File: src/rtl/ofdm_symbol_sequencer.sv
// ofdm_symbol_sequencer: labels a time-synchronised sample stream with OFDM symbol timing
// (tuser {sfn, subframe, symbol, cp_len}, tlast per symbol). Revision: 1.0
`default_nettype none

module ofdm_symbol_sequencer #(
   parameter int IN_DW               = 32,
   parameter int NFFT                = 8,
   parameter int SYM_PER_SF          = 14,
   parameter int SUBFRAMES_PER_FRAME = 20,
   parameter int SFN_MAX             = 1023,
   localparam int FFT_LEN               = 2**NFFT,
   localparam int CP1                   = 20*FFT_LEN/256,
   localparam int CP2                   = 18*FFT_LEN/256,
   localparam int SFN_WIDTH             = $clog2(SFN_MAX),
   localparam int SUBFRAME_NUMBER_WIDTH = $clog2(SUBFRAMES_PER_FRAME-1),
   localparam int SYMBOL_NUMBER_WIDTH   = $clog2(SYM_PER_SF-1),
   localparam int CP_WIDTH              = $clog2(CP1),
   localparam int USER_WIDTH            = SFN_WIDTH + SUBFRAME_NUMBER_WIDTH
                                          + SYMBOL_NUMBER_WIDTH + CP_WIDTH
) (
   input  logic                             clk_i,
   input  logic                             reset_ni,
   input  logic [IN_DW-1:0]                 s_axis_in_tdata,
   input  logic                             s_axis_in_tvalid,
   input  logic                             sync_i,
   input  logic [SFN_WIDTH-1:0]             sync_sfn_i,
   input  logic [SUBFRAME_NUMBER_WIDTH-1:0] sync_subframe_i,
   input  logic [SYMBOL_NUMBER_WIDTH-1:0]   sync_symbol_i,
   output logic [IN_DW-1:0]                 m_axis_out_tdata,
   output logic [USER_WIDTH-1:0]            m_axis_out_tuser,
   output logic                             m_axis_out_tlast,
   output logic                             m_axis_out_tvalid,
   output logic                             symbol_start_o,
   output logic                             locked_o
);

   localparam int CNT_WIDTH = $clog2(CP1 + FFT_LEN);

   typedef enum logic [0:0] {
      IDLE  = 1'b0,
      TRACK = 1'b1
   } state_t;

   state_t                           state_q;
   logic [SFN_WIDTH-1:0]             sfn_q, sfn_d, lbl_sfn;
   logic [SUBFRAME_NUMBER_WIDTH-1:0] sub_q, sub_d, lbl_sub;
   logic [SYMBOL_NUMBER_WIDTH-1:0]   sym_q, sym_d, lbl_sym;
   logic [CNT_WIDTH-1:0]             cnt_q, cnt_d, lbl_cnt, last_cnt;
   logic [CP_WIDTH-1:0]              lbl_cp;
   logic                             load, accept, is_last;

   logic [IN_DW-1:0]      tdata_q;
   logic [USER_WIDTH-1:0] tuser_q;
   logic                  tlast_q, tvalid_q, start_q, locked_q;

   // Labels of the current input sample: a qualified sync overrides the running counters.
   always_comb begin
      load     = s_axis_in_tvalid && sync_i;
      accept   = s_axis_in_tvalid && ((state_q == TRACK) || sync_i);
      lbl_sfn  = load ? sync_sfn_i      : sfn_q;
      lbl_sub  = load ? sync_subframe_i : sub_q;
      lbl_sym  = load ? sync_symbol_i   : sym_q;
      lbl_cnt  = load ? '0              : cnt_q;
      lbl_cp   = (lbl_sym == '0) ? CP_WIDTH'(CP1) : CP_WIDTH'(CP2);
      last_cnt = CNT_WIDTH'(FFT_LEN - 1) + CNT_WIDTH'(lbl_cp);
      is_last  = !load && (lbl_cnt == last_cnt);

      sfn_d = lbl_sfn;
      sub_d = lbl_sub;
      sym_d = lbl_sym;
      cnt_d = lbl_cnt + CNT_WIDTH'(1);
      if (is_last) begin
         cnt_d = '0;
         if (lbl_sym == SYMBOL_NUMBER_WIDTH'(SYM_PER_SF - 1)) begin
            sym_d = '0;
            if (lbl_sub == SUBFRAME_NUMBER_WIDTH'(SUBFRAMES_PER_FRAME - 1)) begin
               sub_d = '0;
               sfn_d = (lbl_sfn == SFN_WIDTH'(SFN_MAX)) ? '0 : lbl_sfn + SFN_WIDTH'(1);
            end else begin
               sub_d = lbl_sub + SUBFRAME_NUMBER_WIDTH'(1);
            end
         end else begin
            sym_d = lbl_sym + SYMBOL_NUMBER_WIDTH'(1);
         end
      end
   end

   always_ff @(posedge clk_i or negedge reset_ni) begin
      if (!reset_ni) begin
         state_q  <= IDLE;
         sfn_q    <= '0;
         sub_q    <= '0;
         sym_q    <= '0;
         cnt_q    <= '0;
         tdata_q  <= '0;
         tuser_q  <= '0;
         tlast_q  <= 1'b0;
         tvalid_q <= 1'b0;
         start_q  <= 1'b0;
         locked_q <= 1'b0;
      end else begin
         tvalid_q <= accept;
         tlast_q  <= accept && is_last;
         start_q  <= accept && (lbl_cnt == '0);
         if (accept) begin
            state_q  <= TRACK;
            locked_q <= 1'b1;
            tdata_q  <= s_axis_in_tdata;
            tuser_q  <= {lbl_sfn, lbl_sub, lbl_sym, lbl_cp};
            sfn_q    <= sfn_d;
            sub_q    <= sub_d;
            sym_q    <= sym_d;
            cnt_q    <= cnt_d;
         end
      end
   end

   assign m_axis_out_tdata  = tdata_q;
   assign m_axis_out_tuser  = tuser_q;
   assign m_axis_out_tlast  = tlast_q;
   assign m_axis_out_tvalid = tvalid_q;
   assign symbol_start_o    = start_q;
   assign locked_o          = locked_q;

endmodule

`default_nettype wire
File: config.mk
export PLATFORM = asap7
export DESIGN_NAME = ofdm_symbol_sequencer
export DESIGN_NICKNAME = d
export VERILOG_FILES = /design/src/rtl/ofdm_symbol_sequencer.sv
export SDC_FILE = /design/constraint.sdc
export NUM_CORES = 1
export LEC_CHECK = 0
export ABC_CLOCK_PERIOD_IN_PS = 540
export BUFFER_PORTS_ARGS = -buffer_cell BUFx2_ASAP7_75t_R
export CORE_MARGIN = 0.75
export CORE_UTILIZATION = 45
export CORNER = TC
export CTS_CLUSTER_SIZE = 25
export DETAILED_ROUTE_END_ITERATION = 10
export GPL_TIMING_DRIVEN = 0
export PLACE_DENSITY_LB_ADDON = 0.25
export SLEW_MARGIN = 5
export SYNTH_ARGS = -nofsm -noshare
export SYNTH_HDL_FRONTEND = slang
export SYNTH_SLANG_ARGS = --single-unit
File: constraint.sdc
# times in ps, capacitances in fF
create_clock -name clk_i -period 540 [get_ports clk_i]
set_clock_uncertainty 5 [all_clocks]
set_input_delay 108 -clock clk_i [delete_from_list [all_inputs] [get_ports clk_i]]
set_output_delay 108 -clock clk_i [all_outputs]
set_load 2 [all_outputs]
==> run metrics, run 1 <==
gr usage total=roughly a tenth; Critical R2R Capture=m_axis_out_tuser[6]; Clock Tree Buf Depth=2; final setup vio count=0; leakage=56.6 nW; via density per instance=6.84; First-pass DRT Iterations=2; Total Wirelength=1580 um; Yosys top cell by area=DFFASRHQNx1; largest net degree at the start of global routing=43; Post-CTS Setup Bufs=0; clk sinks=85; period utilization=68.7%; worst hold path type=input port to asynchronous set/reset pin; min Tclk post-route=371 ps; H-Tree Level Count=3; top_reg_cell synth=DFFASRHQNx1; XOR/XNOR share of the synthesized area=2.07%; GR Layer Usage M3=about a fifth; max-slew headroom at the worst pin=73.1%; status=finished, final reports clean; Slew Viols, Final=0; Synth Warn #=1; compound-gate portion of the synthesized area=22.5%; CP Class=input port to register; Startpoint Class=input port; M2 global-route usage=22.4%; gpl congestion=0.583; setup repair after global routing missed its margin=no; Max Cap Viol=0; grt total ovfl=0; Avg Cell Area, Syn=0.140 sq um; CTS tree=done; FFs w/ async S/R, synth=100%; Clock transition at path regs=25 ps; die area=194 sq um; placed cells=787; final hold slack=~25 ps; CP max-delay cell=AND2x2; Placed Area=between 80 and 90 sq um; Max Fclk=2690 MHz; R2R cell count=8; adder-cell share of the synthesized area=0%; Critical path buffers and inverters=5; most common cell in the netlist=DFFASRHQNx1; antenna diode count=0; Buffers on Ports=112; initial core utilization=46.1%; num ports=115; Nets=763; final instance area=86.7 sq um; DIE HEIGHT=13.9 um; Crit path largest cell delay=52 ps; fillers=slightly above 800; Site Rows=45; Vias=5492; Peak VDD IR=1.66 mV; Iter 0 DRT Violations=155; Slew @ Worst Pin=86.1 ps; R2R Setup Slk=roughly 180 ps; Skew-Pair Late Insertion Delay=approximately 67 ps; core box area=approximately 150 sq um; post-synth top area share=approximately 46%; cell family with most CP delay=buffers and inverters; crit end category=register; post-CTS sizing=0; Unique masters post-synth=40; # hold bufs at CTS=0; most used routing layer=M2; fin cells=803; DRC viols=0; setup TNS=0 ps; Worst Path Arrival=between 400 and 500 ps; critical-path cell list=BUFx2 > BUFx3 > NAND2x1 > AND2x2 > INVx2 > BUFx2 > BUFx3 > NAND2x1 > OA21x2; DP HPWL=around 1200 um; Pwr Density=about 5300 nW/um^2; Mapped Area=69.6 sq um; Overall Power=0.000462 W; Final ANT Viol Nets=0; CP required=583 ps; Die Wd=about 14 um; CP max FO=10; Synth area leaders=DFFASRHQNx1, AO21x1, NOR2x1; TritonCTS Buffers=9; root buffer cell=BUFx4; first-pass GRT wire length=2510 um; synth-to-layout area growth=24.7%; layout cell share with drive strength beyond 1=31.6%; Seq/Total Area, Yosys=46.3%; Mapped Cells=~500; Final Hold Viols=0; M4 Usage GRT=between 2 and 3%; critical register-to-register path startpoint=m_axis_out_tuser[4]; most instantiated cells after synthesis=DFFASRHQNx1, AO21x1, INVx1; wire per inst=1.97 um; post-synthesis simple-gate area fraction=21.0%; flop and latch count out of synthesis=85; main combinational cell family by area after synthesis=compound AO/OA/AOI/OAI gates; vias in the first global route=between 5000 and 6000
[registers in the layout, indices dropped and copies added (netlist names)]
name               flops
m_axis_out_tuser      22
m_axis_out_tdata      32
sub_q                  5
m_axis_out_tlast       1
m_axis_out_tvalid      1
symbol_start_o         1
sfn_q                 10
cnt_q                  9
sym_q                  4
[routing by layer]
metal | part of all wire [%] | up-vias | wire length (um)
M6 | 0 | 0 | 0
M7 | 0 | - | 0
M3 | 49 | 403 | 772
M4 | 9.6 | 92 | 151
M5 | 5.5 | 0 | 87
M1 | - | 2003 | -
M2 | 36 | 2994 | 570
[kinds of logic after synthesis]
logic type	count (synthesis)
AO/OA/AOI/OAI	152
XOR/XNOR	9
buffers and inverters	99
flip-flops	85
other	2
AND/OR/NAND/NOR	151
[area by class of cell]
class,count,area (sq um),share of cell area (%)
Tap cell,90,2.62,3.03
Buffer,29,2.49,2.87
Clock buffer,10,0.991,1.14
Tie cell,87,3.81,4.39
Timing Repair Buffer,114,9.05,10.4
Sequential cell,85,32.2,37.1
Inverter,70,3.08,3.55
Clock inverter,6,0.773,0.891
Multi-Input combinational cell,312,31.7,36.5
[per-stage QoR]
| step | util [%] | setup slack (ps) |
|---|---|---|
| final | 57.5 | 169 |
| after CTS | 57.5 | 178 |
| after global routing | 57.5 | 161 |
| after global placement | 55.7 | 109 |
| after floorplan | - | 170 |
| after detailed placement | 56.3 | 108 |
[cells in the final DEF (no fill, tap or decap), types with 12 or more instances in the layout]
cell type / instances
AND2x2: 12
AND3x1: 14
AO21x1: 75
AOI21x1: 21
BUFx2: 133
DFFASRHQNx1: 85
INVx1: 69
NAND2x1: 30
NOR2x1: 45
OA21x2: 26
TIEHIx1: 85
[how the worst max path moves through the flow]
stage	start	end	slack [ps]	cells past startpoint
2_1_floorplan	sync_i	sfn_q[7]	170	8
3_3_place_gp	s_axis_in_tvalid	sfn_q[8]	109	9
3_5_place_dp	s_axis_in_tvalid	sfn_q[8]	108	9
4_1_cts	s_axis_in_tvalid	sfn_q[8]	178	9
5_1_grt	s_axis_in_tvalid	sfn_q[8]	161	9
6_report	s_axis_in_tvalid	m_axis_out_tuser[6]	169	9
[power breakdown]
group / switching, W / leakage (nW) / internal, W
clock network: 0.0000694 / 1.82 / 0.0000382
registers: 0.0000201 / 14.9 / 0.000180
logic: 0.0000836 / 39.9 / 0.0000709
total: 0.000173 / 56.6 / 0.000289
No activity file was read; power rests on OpenSTA's default activity.
==> run 2, diff against run 1 <==
--- a/config.mk
+++ b/config.mk
@@ -5,7 +5,7 @@
 export SDC_FILE = /design/constraint.sdc
 export NUM_CORES = 1
 export LEC_CHECK = 0
-export ABC_CLOCK_PERIOD_IN_PS = 540
+export ABC_CLOCK_PERIOD_IN_PS = 315
 export BUFFER_PORTS_ARGS = -buffer_cell BUFx2_ASAP7_75t_R
 export CORE_MARGIN = 0.75
 export CORE_UTILIZATION = 45
==> constraint.sdc (replaced) <==
# times in ps, capacitances in fF
create_clock -name clk_i -period 315 [get_ports clk_i]
set_clock_uncertainty 5 [all_clocks]
set_input_delay 63 -clock clk_i [delete_from_list [all_inputs] [get_ports clk_i]]
set_output_delay 63 -clock clk_i [all_outputs]
set_load 2 [all_outputs]
==> run metrics, run 2 (synthesized netlist as in run 1, its figures left out) <==
status=complete, but fails checks; failing checks=setup timing; grt total ovfl=0 (unchanged); period utilization=102%; layout cell share with drive strength beyond 1=33.7% (+2.2 points); Site Rows=45 (unchanged); Max Fclk=3130 MHz; gr usage total=10.1% (-0.16 points); DIE HEIGHT=13.9 um (unchanged); Crit path largest cell delay=74 ps (+22 ps); cell family with most CP delay=simple AND/OR/NAND/NOR gates; largest net degree at the start of global routing=35 (-19%); CP max-delay cell=DFFASRHQNx1; Final Hold Viols=0 (unchanged); Critical path buffers and inverters=0 (-5); fin worst setup slack=-4.93 ps (-174 ps); Register Area=32.2 sq um (unchanged); fin cells=816 (+1.6%); vias in the first global route=5027 (-2.2%); root buffer cell=BUFx4; most common cell after layout, fill and taps aside=BUFx2; Max Cap Viol=0 (unchanged); Buffers on Ports=112 (unchanged); Iter 0 DRT Violations=110 (-29%); gpl congestion=0.599 (+2.8%); Slew @ Worst Pin=83.5 ps (-2.55 ps); Pwr Density=9160 nW/um^2 (+72%); fillers=805 (-1.8%); worst hold path type=input port to register; core box area=151 sq um (unchanged); initial core utilization=46.1% (unchanged); Vias=5485 (-0.13%); Clock transition at path regs=29 ps (+3 ps); worst slack at placement=-69.8 ps (-178 ps); Skew-Pair Late Insertion Delay=66 ps (about the same); final setup vio count=9 (+9); Clock Tree Buf Depth=2 (unchanged); min Tclk post-route=320 ps; Peak VDD IR=2.61 mV (+58%); Worst Path Arrival=365 ps (-50 ps); max-slew headroom at the worst pin=73.9% (+0.80 points); wire per inst=1.94 um (-1.6%); First-pass DRT Iterations=4 (+2); DP HPWL=1190 um (-0.72%); critical-path cell list=AND4x1 > XNOR2x2 > OR3x1 > OR4x1 > XNOR2x2 > OA21x2; first-pass GRT wire length=2460 um (-1.7%); setup repair after global routing missed its margin=yes; CP max FO=5 (-5); antenna diode count=0 (unchanged); clk sinks=85 (unchanged); CP required=360 ps (-224 ps); CTS tree=done; Startpoint Class=register; DRC viols=0 (unchanged); Nets=776 (+1.7%); Final ANT Viol Nets=0 (unchanged); crit end category=register; synth-to-layout area growth=27.3%; placed cells=787 (unchanged); max reg flops=32 (unchanged); CP Class=register to register; Total Wirelength=1580 um (unchanged); most frequent CP cell=XNOR2x2; num ports=115 (unchanged); multi-input logic area=32.4 sq um (+2.1%); H-Tree Level Count=3 (unchanged); Slew Viols, Final=0 (unchanged); TritonCTS Buffers=9 (unchanged); Final Core Density=58.7% (+1.2 points); leakage=60.3 nW (+6.6%); most frequent cells in the layout=BUFx2, DFFASRHQNx1, TIEHIx1, AO21x1, INVx1; die area=194 sq um (unchanged); Die Wd=13.9 um (unchanged); via density per instance=6.72 (-1.7%)
==> run 2: changes by cell type in the layout (fill, tap and decap cells not counted), sizes merged <==
cell,change
BUF,+14
CKINVDC,-1
==> run 2: where the power goes <==
part / leakage (nW) / internal, W / total (W) / switching [W]
Combinational: 43.3 / 0.000124 / 0.000269 / 0.000145
Clock: 2.11 / 0.0000778 / 0.000200 / 0.000123
Sequential: 14.9 / 0.000308 / 0.000342 / 0.0000334
==> run 2: cell type report <==
class,count,area share (%)
buffer,29,3.03
sequential,85,36.4
multi-input combinational,312,36.5
inverter,70,3.49
tap,90,2.96
timing repair buffer,127,11.4
tie,87,4.30
clock buffer,11,1.35
clock inverter,5,0.593
==> run 2: through the flow <==
step	area [sq um]	power [W]	hold slack, ps	setup TNS, ps
after global routing	88.6	0.000839	0.759	-113
final	88.6	0.000811	6.95	-22.8
after CTS	87.8	0.000812	4.57	-60.6
after global placement	84.2	0.000607	50.4	-3356
after detailed placement	84.9	0.000613	51.4	-3554
after floorplan	73.4	0.000539	36.8	-1.06
==> run 2: what timing repair did <==
| item | 4_1_cts | 5_1_grt |
|---|---|---|
| hold buffers | 1 | 0 |
| pin swaps | 7 | 13 |
| setup endpoints to repair | 61 | 27 |
| gates resized for setup | 7 | 5 |
| setup buffers | 6 | 6 |
| endpoints found under the hold margin | 23 | 0 |
==> run 2: layer usage <==
| layer | wire (um) | track usage (%) | part of all wire [%] | vias up |
|---|---|---|---|---|
| M1 | - | - | - | 2030 |
| M2 | 580 | 22.4 | 37 | 2979 |
| M3 | 756 | 19.8 | 48 | 374 |
| M4 | 147 | 2.53 | 9.3 | 102 |
| M5 | 96 | 4.70 | 6.1 | 0 |
| M6 | 0 | 0 | 0 | 0 |
| M7 | 0 | 0 | 0 | - |
==> run 2: path summary, 6_finish.rpt <==
check | from | to | slack (ps) | depth (start not counted)
max | sym_q[3] | sfn_q[0] | -5 | 6
min | s_axis_in_tdata[24] | m_axis_out_tdata[24] | 7 | 2
max reg2reg | sym_q[3] | sfn_q[0] | -5 | 6
min reg2reg | m_axis_out_tuser[1] | m_axis_out_tuser[1] | 52 | 1
max in group asynchronous | reset_ni | m_axis_out_tdata[17] | 192 | 4
min in group asynchronous | reset_ni | cnt_q[8] | 9 | 2
